`config.mk`:
```
export PLATFORM = ihp-sg13g2
export DESIGN_NAME = dsd_operand_sequencer
export DESIGN_NICKNAME = d
export VERILOG_FILES = /design/src/rtl/dsd_operand_sequencer.sv
export SDC_FILE = /design/constraint.sdc
export NUM_CORES = 1
export LEC_CHECK = 0
export ABC_AREA = 1
export BUFFER_PORTS_ARGS = -buffer_cell sg13g2_buf_4
export CAP_MARGIN = 20
export CELL_PAD_IN_SITES_DETAIL_PLACEMENT = 1
export CELL_PAD_IN_SITES_GLOBAL_PLACEMENT = 2
export CORE_MARGIN = 22
export CORE_UTILIZATION = 43
export DETAILED_ROUTE_END_ITERATION = 8
export PLACE_DENSITY_LB_ADDON = 0.1
export RECOVER_POWER = 100
export REMOVE_ABC_BUFFERS = 1
export SKIP_LAST_GASP = 1
export SLEW_MARGIN = 40
export SYNTH_ARGS = -nofsm -noshare
export SYNTH_HDL_FRONTEND = slang
export SYNTH_SLANG_ARGS = --single-unit
```
`constraint.sdc`:
```
create_clock -name clk -period 2.1 [get_ports clk]
set_clock_uncertainty 0.05 [all_clocks]
set_input_delay 0.315 -clock clk [delete_from_list [all_inputs] [get_ports clk]]
set_output_delay 0.315 -clock clk [all_outputs]
set_load 0.01 [all_outputs]
```
`src/rtl/dsd_operand_sequencer.sv`:
```
// Operand sequencer feeding the 16-bit double/clear datapath: buffers {op, data}
// words in a small FIFO and presents each one, with its selects, for a fixed settle window.
module dsd_operand_sequencer #(
    parameter int WIDTH  = 16,
    parameter int DEPTH  = 4,
    parameter int SETTLE = 2
) (
    input  logic                       clk,
    input  logic                       rst_n,
    input  logic [WIDTH-1:0]           in_data,
    input  logic [1:0]                 in_op,
    input  logic                       in_valid,
    output logic                       in_ready,
    output logic [WIDTH-1:0]           out_data,
    output logic                       sel_1_2,
    output logic                       sel_3,
    output logic                       issue,
    output logic                       busy,
    output logic [$clog2(DEPTH+1)-1:0] fifo_count
);

    localparam int PW = $clog2(DEPTH);
    localparam int CW = $clog2(DEPTH + 1);
    localparam int SW = $clog2(SETTLE + 1);
    localparam logic [CW-1:0] FULL_COUNT  = CW'(DEPTH);
    localparam logic [SW-1:0] SETTLE_LOAD = SW'(SETTLE);

    typedef enum logic [1:0] {
        ST_IDLE,
        ST_ISSUE,
        ST_SETTLE
    } state_t;

    state_t           state;
    logic [SW-1:0]    settle_cnt;
    logic [WIDTH+1:0] mem [DEPTH];
    logic [PW-1:0]    wr_ptr;
    logic [PW-1:0]    rd_ptr;
    logic [CW-1:0]    count;
    logic [WIDTH+1:0] head;
    logic             push;
    logic             pop;
    logic             nonempty;

    assign in_ready   = (count < FULL_COUNT);
    assign fifo_count = count;
    assign nonempty   = (count != '0);
    assign push       = in_valid && in_ready;
    assign head       = mem[rd_ptr];

    // The head is only taken from IDLE or on the last settle cycle, so a word
    // pushed this edge is never visible to the same-edge pop decision.
    assign pop = nonempty &&
                 ((state == ST_IDLE) ||
                  ((state == ST_SETTLE) && (settle_cnt == SW'(1))));

    // Storage carries no reset; the pointers and count define what is valid.
    always_ff @(posedge clk) begin
        if (push) begin
            mem[wr_ptr] <= {in_op, in_data};
        end
    end

    always_ff @(posedge clk or negedge rst_n) begin
        if (!rst_n) begin
            wr_ptr <= '0;
            rd_ptr <= '0;
            count  <= '0;
        end else begin
            if (push) begin
                wr_ptr <= wr_ptr + 1'b1;
            end
            if (pop) begin
                rd_ptr <= rd_ptr + 1'b1;
            end
            case ({push, pop})
                2'b10:   count <= count + 1'b1;
                2'b01:   count <= count - 1'b1;
                default: count <= count;
            endcase
        end
    end

    // Sequencing FSM; operand and selects only move on a pop edge.
    always_ff @(posedge clk or negedge rst_n) begin
        if (!rst_n) begin
            state      <= ST_IDLE;
            settle_cnt <= '0;
            issue      <= 1'b0;
            busy       <= 1'b0;
            out_data   <= '0;
            sel_1_2    <= 1'b0;
            sel_3      <= 1'b0;
        end else begin
            issue <= 1'b0;
            case (state)
                ST_IDLE: begin
                    if (pop) begin
                        state <= ST_ISSUE;
                        issue <= 1'b1;
                        busy  <= 1'b1;
                    end
                end
                ST_ISSUE: begin
                    state      <= ST_SETTLE;
                    settle_cnt <= SETTLE_LOAD;
                end
                ST_SETTLE: begin
                    if (settle_cnt == SW'(1)) begin
                        if (pop) begin
                            state <= ST_ISSUE;
                            issue <= 1'b1;
                        end else begin
                            state <= ST_IDLE;
                            busy  <= 1'b0;
                        end
                    end else begin
                        settle_cnt <= settle_cnt - 1'b1;
                    end
                end
                default: begin
                    state <= ST_IDLE;
                    busy  <= 1'b0;
                end
            endcase
            if (pop) begin
                out_data <= head[WIDTH-1:0];
                sel_1_2  <= head[WIDTH];
                sel_3    <= head[WIDTH+1];
            end
        end
    end

endmodule

```
## Word level (Yosys, flattened, before mapping)

Memories as Yosys holds them, arrays and structs flattened. A register that Yosys moved wholly into a read port is not among the register bits.
Index checks and enable logic that the tools add are counted.

- Output and inout port bits: 24
- Input bits: 21
- Memories: 1
- Memory bits (writable): 72
- Flip-flop bits (word level): 13
- Word-level logic and storage cells: 52

- Equality and inequality tests: 9
- Bitwise logic cells: 1
- Add/sub/neg operators: 5
- Multiplexer cells: 16
- Magnitude comparators: 1
- Reduce and logical (&&, ||, !) cells: 12

Memories:

| name | depth | bits a word | rd ports | clocked after Yosys merged registers in | write ports | line | text |
|---|---|---|---|---|---|---|---|
| mem | 4 | 18 | 1 | 1 | 1 | 36 | `logic [WIDTH+1:0] mem [DEPTH];` |

Operators by type and width:

| kind | number |
|---|---|
| $mux W1 | 8 |
| $eq A2 B1 Y1 const B | 3 |
| $mux W2 | 3 |
| $ne A2 B2 Y1 const B | 3 |
| $pmux W2 S3 | 1 |
| $pmux W3 S2 | 1 |
| $add A2 B1 Y2 const B | 2 |
| $eq A2 B2 Y1 const B | 2 |
| $pmux W2 S2 | 1 |
| $reduce_and A2 Y1 | 2 |
| $reduce_and A4 Y1 | 1 |
| $reduce_bool A2 Y1 | 2 |
| $add A3 B1 Y3 const B | 1 |
| $logic_and A1 B1 Y1 | 3 |
| $lt A3 B3 Y1 const B | 1 |
| $pmux W1 S3 | 1 |
| $reduce_bool A3 Y1 | 1 |
| $sub A3 B1 Y3 const B | 1 |
| $logic_not A2 Y1 | 1 |
| $ne A2 B1 Y1 const B | 1 |
| $pmux W1 S2 | 1 |
| $sub A2 B1 Y2 const B | 1 |
| $logic_not A1 Y1 | 1 |
| $logic_or A1 B1 Y1 | 1 |
| $not A1 Y1 | 1 |

## Longest topological paths before layout

Gate-level depths: netlist of the first run.

- Depth after elaboration: 7
- Depth in mapped cells: 9
- Depth with buffers taken out: 8

## Worst setup path after synthesis of the first run

Ideal clock, no wire load.

- Path kind: in2reg
- From: in in_valid
- To: mem mem[1][10] in the netlist's numbering
- Data arrival time: 0.767 ns
- Slack: 1.156 ns
- Data required time: 1.924 ns
- Path buffers: 2
- Stages: 6
- Setup time: 0.126 ns
- Cells stage by stage: nand2_2 -> inv_4 -> nand3_1 -> buf_4 -> buf_8 -> o21ai_1

- Cells in the longest elaborated chain, start to end: 3

Ends and longest elaborated chain:

| element | line | text |
|---|---|---|
| from (decl) | 12 | `input logic in_valid,` |
| $logic_and A1 B1 Y1 | 48 | `assign push = in_valid && in_ready;` |
| $mux W1 | 59 | `if (push) begin` |
| $mux W1 (not written as such) | 60 | `mem[wr_ptr] <= {in_op, in_data};` |
| to (decl) | 36 |  |

No other way between the ends.

## Worst setup path after layout of the first run

- From: reg count[0], in the netlist fifo_count[0]
- To: reg out_data[11], read port of mem

- Cells in the longest elaborated chain, start to end: 2

Ends and longest elaborated chain:

| element | line | text |
|---|---|---|
| from (decl) | 39 | `logic [CW-1:0] count;` |
| from (signal assigned) | 77 | `2'b10: count <= count + 1'b1;` |
| from (signal assigned) | 78 | `2'b01: count <= count - 1'b1;` |
| from (signal assigned) | 79 | `default: count <= count;` |
| $reduce_bool A3 Y1 | 47 | `assign nonempty = (count != '0);` |
| $logic_and A1 B1 Y1 | 53 | `assign pop = nonempty &&` |
| to (decl) | 14 | `output logic [WIDTH-1:0] out_data,` |

No other way between the ends.
A chain may end at the register's enable or synchronous reset.

==> results of run 1 <==
==> power by group through the flow <==
stage	Combinational [mW]	Sequential (mW)	Clock, mW
2_1_floorplan	1.29	4.31	0
3_3_place_gp	2.16	4.30	0
3_5_place_dp	2.25	4.32	0
4_1_cts	2.27	4.30	1.77
5_1_grt	2.43	4.34	1.85
6_report	2.11	4.26	1.74
==> Yosys cell counts, drive strengths merged <==
master and instances:
nand2 112, dfrbpq 103, o21ai 94, inv 69, a21oi 41, buf 30, nor2 23, nand2b 21
a22oi 18, nand3 7, xnor2 3, nor3 1, tiehi 1
==> routing by layer <==
metal   wire [um]  global-route usage (%)  up-vias
Metal1          -                       -     2002
Metal2       9230                    17.3     1695
Metal3       6650                    9.84       14
Metal4         54                       0        0
Metal5          0                       0        -
==> cell usage in the layout (no fill, tap or decap), types with 3 or more instances in the layout <==
cell type      netlist  routed
dlygate4sd2_1        0       8
a21oi_1             39      39
nor2_1              20      23
buf_1                4      66
buf_16               1      16
nand2b_1            21      21
dfrbpq_1           103     103
buf_4                4      19
a22oi_1             18      18
inv_1               63      73
tiehi                1      72
o21ai_1             94      94
nand3_1              7       7
xnor2_1              3       3
nand2_1            107     110
==> sequential cells by signal, indices dropped and copies added, names as in the netlist <==
name	cells
mem	72
out_data	16
settle_cnt	2
sel_1_2	1
wr_ptr	2
sel_3	1
rd_ptr	2
issue	1
busy	1
fifo_count	3
state	2
==> worst register-to-register path, stage by stage, from the launching register on <==
cell and delay [ps]:
dfrbpq_1 210, nor2_1 90, nand2_1 60, nand3_1 350
inv_16 70, buf_1 150, buf_1 210, nor2_1 70
a21oi_1 80
==> worst max path at each step <==
stage / start / end / cells past startpoint
2_1_floorplan: in_valid / mem[1][0] / 4
3_3_place_gp: in_valid / mem[0][0] / 7
3_5_place_dp: in_valid / mem[1][9] / 7
4_1_cts: fifo_count[0] / out_data[11] / 8
5_1_grt: fifo_count[0] / out_data[11] / 8
6_report: fifo_count[0] / out_data[11] / 8
==> cells by family (layout without fill, tap and decap cells) <==
group                  after synthesis  after routing  share of synthesized area [%]
flip-flops                         103            103                           57.5
AO/OA/AOI/OAI                      153            153                           16.3
other                                1             72                         0.0827
buffers and inverters               99            188                           11.1
AND/OR/NAND/NOR                    164            164                           14.5
XOR/XNOR                             3              3                          0.496
==> final cells by class <==
cell class,count,area [um^2]
tie,72,523
timing repair buffer,93,871
clock inverter,9,49.0
clock buffer,17,749
multi-input combinational,320,2730
inverter,69,426
fill,1350,9550
sequential,103,5050
==> flow_summary.ini, run 1 <==
[critical_path]
slowest_stage = nand3_1
critPathBufInv = 3
worstPathMaxFanout = 8
r2r-end = out_data[11]
critical_path_class = flip-flop to flip-flop
start_kind = flip-flop
crit_family = simple AND/OR/NAND/NOR gates
endpoint_kind = flip-flop
regToRegSetupSlack_ps = 620
crit_chain = nor2_1 > nand2_1 > nand3_1 > inv_16 > buf_1 > buf_1 > nor2_1 > a21oi_1
cp.required_ps = 2220
rr_worst_depth = 8
timing.rr.start = fifo_count[0]
slowest_delay_ps = 350
critPathArrivalTime_ps = 1600

[die]
taps = 0
coreArea_mm2 = 0.0199
start_util_pct = 44.0
io_pins = 45
dieHeight_um = 187
dieArea_mm2 = 0.0349
row_count = 37
die_w_um = 187

[timing]
rsz0062_at_grt = false
worst_slack_ps = 617
slew_headroom_pct = 83.6
hold_violations = 0
setup_viol = 0
report.final.slew_viol_count = 0
fin_crit_ps = 1480
fin_crit_sh_pct = 70.6
max_freq_ghz = 0.674
hold_slack_ps = 189
drv_fanout = 1
tightest_slew_ps = 411
fin_setup_tns_ps = 0

[route]
drc_errors = 0
post_drt_wl_per_cell_um = 23.3
antenna_left = 0
via_count = 3711
drt_iter0_markers = 166
drt-pass1-iter-count = 4
routed_wl_um = 15900
vias_per_cell = 5.43

[finish]
syn2layout_area_growth_pct = 18.4
fin_nets = 697
finalNonFillerCells = 683
design_area_mm2 = 0.0104
fin_util_pct = 52.1
drive_gt1_share_pct = 6.59
antenna_cells = 0

[cts]
insertion_delay_ps = 310
cts_sinks = 103
holdBufCountCts = 0
cts_tree = done
path_clk_slew_ps = 30
ctsRootBufferMaster = buf_8
h-tree-depth = 4
clockBufferDepth = 2
cts_setup_buffers = 0
cts_buffers = 17
cts_resized = 0

[outcome]
status = finished, violations left
violations = max-fanout violations

[global_routing]
grt_max_degree = 17
gr-total-overflow = 0
grt_pass1_vias = 4005
grt.total_usage_pct = 6.57
antenna_found_initial = 0
grt_pass1_wl_um = 25800

[placed_design]
post-place-ws_ps = 605
dp_cells = 657
place.detailed.hpwl_um = 12300
placed_area_mm2 = 0.00975
port_buffers = 44
gp_congestion = 0.476

[power_and_ir_drop]
p_comb_share_pct = 26.0
swShare_pct = 27.0
ir_drop_uv = 15400
switchingPower_mw = 2.19
seqPwrFrac_pct = 52.6
clkPwrFrac_pct = 21.5
p_leak_nw = 594
internal_power_mw = 5.92
power_density_mw_per_mm2 = 781
fin_total_pwr_mw = 8.11

[synthesis]
synth_area_mm2 = 0.00877
synth_area_per_cell_um2 = 16.8
synth_cell_types = 24
yosys_warnings = 1
synth_top_area_share_pct = 57.5
synth_top_area_cell = dfrbpq_1
syn_inst = 523
seq_area_frac_synth_pct = 57.5
synthTopCellsByArea = dfrbpq_1 58%, o21ai_1 9.7%, nand2_1 8.9%
ys_seq_elements = 103

[min_path]
hold_path.class = primary input to flip-flop
min_from = in_data[3]
min_to = mem[0][3]
hold_depth = 3

[job]
max_cap_viol_count = 0
No activity file was read; power rests on OpenSTA's default activity.
==> inputs of run 2 (changes only) <==
--- a/config.mk
+++ b/config.mk
@@ -5,13 +5,13 @@
 export SDC_FILE = /design/constraint.sdc
 export NUM_CORES = 1
 export LEC_CHECK = 0
-export ABC_AREA = 1
+export ABC_AREA = 0
 export BUFFER_PORTS_ARGS = -buffer_cell sg13g2_buf_4
 export CAP_MARGIN = 20
 export CELL_PAD_IN_SITES_DETAIL_PLACEMENT = 1
 export CELL_PAD_IN_SITES_GLOBAL_PLACEMENT = 2
 export CORE_MARGIN = 22
-export CORE_UTILIZATION = 43
+export CORE_UTILIZATION = 41
 export DETAILED_ROUTE_END_ITERATION = 8
 export PLACE_DENSITY_LB_ADDON = 0.1
 export RECOVER_POWER = 100
==> constraint.sdc (replaced) <==
create_clock -name clk -period 1.2 [get_ports clk]
set_clock_uncertainty 0.05 [all_clocks]
set_input_delay 0.18 -clock clk [delete_from_list [all_inputs] [get_ports clk]]
set_output_delay 0.18 -clock clk [all_outputs]
set_load 0.01 [all_outputs]
==> run 2 against run 1 <==
The flow still finishes with violations (max-fanout violations). Count of clock-buffer cells in the layout did not move. Power is 76% higher. Die area fell by 1.3%. Design area fell by 0.66%. Critical path depth shrank 3. Maximum frequency grew 32%. First-iteration DRC count is 33% lower. Non-clock buffer count is 11 lower. Sequential power is 77% higher. Cell count fell by 35%. Sequential share of layout area grew 0.34 points. Utilization rose by 0.18 points.
==> flow_summary.ini, run 2 <==
[critical_path]
cp-startpoint = settle_cnt[1]
endpoint_kind = flip-flop
regToRegSetupSlack_ps = 70
rr_worst_depth = 5
cp.required_ps = 1330
critical_path_class = flip-flop to flip-flop
worstPathMaxFanout = 5
critPathArrivalTime_ps = 1260
timing.rr.start = settle_cnt[1]
start_kind = flip-flop
r2r-end = out_data[10]

[placed_design]
gp_congestion = 0.480
port_buffers = 44
place.detailed.hpwl_um = 10000

[die]
io_pins = 45
dieHeight_um = 186
taps = 0
dieArea_mm2 = 0.0344
coreArea_mm2 = 0.0197
row_count = 37
start_util_pct = 41.6
die_w_um = 186

[synthesis]
synth_area_per_cell_um2 = 29.5
ys_seq_elements = 103
synth_cell_types = 31
syn_inst = 279
ys.flop_type = dfrbpq_1
synth_top_area_cell = dfrbpq_1
synth_top_area_share_pct = 61.4
synthTopCellsByArea = dfrbpq_1 61%, mux2_1 18%, mux4_1 8.3%
yosysMostFrequentCell = dfrbpq_1
synth_commonest_cells = 103 x dfrbpq_1, 83 x mux2_1, 18 x mux4_1, 7 x buf_8, 7 x mux2_2
seq_area_frac_synth_pct = 61.4
synth_area_mm2 = 0.00822
yosys_warnings = 1

[job]
max_cap_viol_count = 0

[timing]
drv_fanout = 1
max_freq_ghz = 0.887
tightest_slew_ps = 235
hold_violations = 0
fin_crit_sh_pct = 93.9
slew_headroom_pct = 90.6
report.final.slew_viol_count = 0
fin_setup_tns_ps = 0
fin_crit_ps = 1130
setup_viol = 0
rsz0062_at_grt = true

[cts]
ctsRootBufferMaster = buf_8
holdBufCountCts = 0
cts_sinks = 103
insertion_delay_ps = 300
cts_tree = done
cts_buffers = 17
clockBufferDepth = 2
h-tree-depth = 4
path_clk_slew_ps = 30

[finish]
largest_reg_flops = 72
layout_commonest_cell = dfrbpq_1
ff_latch_area_mm2 = 0.00505
fill_cells = 1152
multi_input_area_mm2 = 0.00282
largest-register = mem
syn2layout_area_growth_pct = 25.6
drive_gt1_share_pct = 20.4
antenna_cells = 0
fin_util_pct = 52.3
fin_nets = 455
final_cell_mix = 102 x dfrbpq_1, 83 x mux2_1, 72 x tiehi

[global_routing]
grt_pass1_wl_um = 21200
grt_max_degree = 17
grt_pass1_vias = 2940
antenna_found_initial = 0
gr-total-overflow = 0
grt.total_usage_pct = 5.68

[min_path]
min_from = in_data[9]
hold_path.class = primary input to flip-flop
hold_depth = 2
min_to = mem[1][9]

[route]
drt-pass1-iter-count = 4
routed_wl_um = 13400
vias_per_cell = 5.67
via_count = 2502
post_drt_wl_per_cell_um = 30.5
drt_iter0_markers = 112
antenna_left = 0
drc_errors = 0

[outcome]
violations = max-fanout violations
status = finished, violations left

[power_and_ir_drop]
ir_drop_uv = 10400
power_density_mw_per_mm2 = 1380
p_leak_nw = 637
-- run 2: cell count changes in the layout (fill, tap and decap cells not counted), sizes merged, moves of 3 or more --
cell / before / now
mux4: 0 / 18
o21ai: 94 / 6
nand3: 7 / 2
a22oi: 18 / 1
buf: 102 / 99
a21oi: 41 / 3
nand2b: 21 / 3
mux2: 0 / 90
nand2: 112 / 5
inv: 78 / 12
nor2b: 0 / 4
nor2: 23 / 5
dlygate4sd2: 8 / 0
-- run 2: worst max-delay path by stage --
stage | slack [ps] | endpoint
2_1_floorplan | -740 | rd_ptr[1]
3_3_place_gp | -4 | mem[0][7]
3_5_place_dp | -5 | mem[3][5]
4_1_cts | 40 | mem[3][5]
5_1_grt | -30 | mem[1][15]
6_report | 70 | out_data[10]
-- run 2: power by group --
part	internal [mW]	total [mW]	switching (mW)
Clock	2.02	3.02	1.00
Sequential	6.94	7.56	0.616
Combinational	2.48	3.71	1.23
-- run 2: cells by family after synthesis --
| kind of cell | count (synthesis) | synth area share [%] |
|---|---|---|
| AO/OA/AOI/OAI | 13 | 1.63 |
| XOR/XNOR | 6 | 1.06 |
| buffers and inverters | 20 | 4.20 |
| flip-flops | 103 | 61.4 |
| multiplexers | 108 | 28.4 |
| other | 1 | 0.0883 |
| AND/OR/NAND/NOR | 28 | 3.25 |
-- run 2: layout make-up --
cell class              count  area share (%)
clock buffers              17            7.26
clock inverters             9           0.475
inverters                   3           0.158
multi-input cells         155            27.3
flip-flops and latches    103            48.9
tie cells                  72            5.06
repair buffers             82            10.8
-- run 2: repair_timing --
item                                    4_1_cts  5_1_grt
gates resized for setup                       0        2
setup buffers                                 0        3
endpoints found under the setup margin        0       40
-- run 2: per-layer routing --
layer | track usage (%) | vias up | wire (um)
Metal5 | 0 | - | 0
Metal4 | 0 | 0 | 40
Metal3 | 9.11 | 7 | 6120
Metal2 | 14.2 | 1125 | 7290
Metal1 | - | 1370 | -
-- run 2: critical path: stages, from the launching register on --
cell,delay [ps]
dfrbpq_2,200
nand2b_1,100
a221oi_1,200
buf_8,130
buf_1,140
mux2_1,180
-- run 2: per-stage QoR --
stage	setup WS [ps]	instance area [um^2]	total power [mW]	hold WS [ps]	std cells
6_report	72.6	10300	14.3	32.7	441
5_1_grt	-31.5	10300	14.9	12.4	441
4_1_cts	41.9	10300	14.5	11.4	438
3_5_place_dp	-5.07	9500	11.4	259	412
3_3_place_gp	-4.11	9500	11.3	258	412
2_1_floorplan	-736	8400	10.0	227	333
==> inputs of run 3 (changes only) <==
--- a/config.mk
+++ b/config.mk
@@ -13,6 +13,7 @@
 export CORE_MARGIN = 22
 export CORE_UTILIZATION = 41
 export DETAILED_ROUTE_END_ITERATION = 8
+export MAX_ROUTING_LAYER = Metal4
 export PLACE_DENSITY_LB_ADDON = 0.1
 export RECOVER_POWER = 100
 export REMOVE_ABC_BUFFERS = 1
==> run 3 against run 2 <==
The run still ends with max-fanout violations unresolved. Sequential share of layout area is essentially flat. Setup slack lost 5.0 ps. Worst hold slack barely moved. Cell count stayed put. Design area barely moved. Critical path depth unchanged. Largest power group unchanged. Die area did not move. Global-route usage grew 2.2 points. Non-clock buffer count did not move. Sequential power hardly changed. Sequential cell count unchanged. Count of clock-buffer cells in the layout did not move.
==> flow_summary.ini, run 3 (synthesis gave the netlist of run 2 again) <==
[cts]
cts_buffers = 17
h-tree-depth = 4
cts_tree = done
path_clk_slew_ps = 30
ctsRootBufferMaster = buf_8
clockBufferDepth = 2
cts_sinks = 103
insertion_delay_ps = 300

[power_and_ir_drop]
p_comb_share_pct = 25.9
clkPwrFrac_pct = 21.2
ir_drop_uv = 10400
fin_total_pwr_mw = 14.3
internal_power_mw = 11.4
swShare_pct = 19.9
p_leak_nw = 637
switchingPower_mw = 2.85
power_density_mw_per_mm2 = 1380
seqPwrFrac_pct = 52.9

[global_routing]
grt_max_degree = 17
antenna_found_initial = 0
grt_pass1_wl_um = 21200
grt_pass1_vias = 2954
gr-total-overflow = 0
grt.total_usage_pct = 7.88

[timing]
tightest_slew_ps = 228
worst_slack_ps = 67.6
setup_viol = 0
fin_crit_sh_pct = 94.4
slew_headroom_pct = 90.9
drv_fanout = 1
hold_violations = 0
fin_crit_ps = 1130
fin_setup_tns_ps = 0
max_freq_ghz = 0.883
report.final.slew_viol_count = 0
rsz0062_at_grt = true

[die]
dieArea_mm2 = 0.0344
dieHeight_um = 186
coreArea_mm2 = 0.0197
die_w_um = 186
row_count = 37
io_pins = 45
taps = 0
start_util_pct = 41.6

[route]
via_count = 2495
vias_per_cell = 5.66
dr_wl_metal3_um = 6120
antenna_left = 0
drt_iter0_markers = 107
drc_errors = 0
maxUsedRoutingLayer = Metal4
wl_metal4_um = 12
drt-metal2-wl_um = 7320
post_drt_wl_per_cell_um = 30.5
routed_wl_um = 13500
drt-pass1-iter-count = 4

[finish]
final_cell_mix = 102 x dfrbpq_1, 83 x mux2_1, 72 x tiehi
fin_nets = 455
fill_cells = 1152
syn2layout_area_growth_pct = 25.5
design_area_mm2 = 0.0103
layout_commonest_cell = dfrbpq_1
largest_reg_flops = 72
largest-register = mem
drive_gt1_share_pct = 20.4
finalNonFillerCells = 441
antenna_cells = 0

[critical_path]
critPathArrivalTime_ps = 1260
start_kind = flip-flop
worstPathMaxFanout = 5
cp.required_ps = 1330
critical_path_class = flip-flop to flip-flop
endpoint_kind = flip-flop

[placed_design]
dp_cells = 412
place.detailed.hpwl_um = 10000
post-place-ws_ps = -5.07
port_buffers = 44
gp_congestion = 0.591
placed_area_mm2 = 0.00950

[outcome]
violations = max-fanout violations
status = finished, violations left

[job]
max_cap_viol_count = 0

[min_path]
hold_path.class = primary input to flip-flop
## run 3: critical path: stages (launching register included)
cell and delay [ps]:
dfrbpq_2 200, nand2b_1 100, a221oi_1 210, buf_8 140, buf_1 140, mux2_1 180
## run 3: worst paths after layout
path,from,slack [ps],end,cells after the start
worst max-delay path,settle_cnt[1],70,out_data[2],5
worst min-delay path,in_data[9],30,mem[1][9],2
worst max register to register,settle_cnt[1],70,out_data[2],5
worst min register to register,mem[2][16],270,mem[2][16],1
max in group asynchronous,rst_n,630,sel_3,2
min in group asynchronous,rst_n,190,out_data[6],1
## run 3: through the flow
| stage | util (%) | hold WS (ps) |
|---|---|---|
| 3_3_place_gp | 48.1 | 258 |
| 6_report | 52.3 | 32.7 |
| 4_1_cts | 52.2 | 11.4 |
| 2_1_floorplan | - | 227 |
| 5_1_grt | 52.3 | 13.3 |
| 3_5_place_dp | 48.1 | 259 |
## run 3: area by class of cell
class / count / area [um^2] / share of cell area, %
Sequential cell: 103 / 5050 / 48.9
Tie cell: 72 / 523 / 5.07
Multi-Input combinational cell: 155 / 2820 / 27.3
Clock buffer: 17 / 749 / 7.26
Inverter: 3 / 16.3 / 0.158
Timing Repair Buffer: 82 / 1110 / 10.8
Clock inverter: 9 / 49.0 / 0.475
## run 3: routing by layer
metal   vias to the layer above  global-route usage, %
Metal5                        -                      -
Metal4                        0                      0
Metal3                        2                   9.25
Metal2                     1123                   14.0
Metal1                     1370                      -
## run 3: repair_timing
item,in CTS,in global routing
hold buffers,0,0
endpoints found under the setup margin,0,40
setup buffers,0,3
gates resized for setup,0,1
## run 3: power groups by stage
stage | clock (mW) | combinational [mW] | sequential (mW)
4_1_cts | 3.09 | 3.78 | 7.59
3_3_place_gp | 0 | 3.68 | 7.60
6_report | 3.02 | 3.70 | 7.56
5_1_grt | 3.21 | 4.02 | 7.72
3_5_place_dp | 0 | 3.76 | 7.63
2_1_floorplan | 0 | 2.39 | 7.63
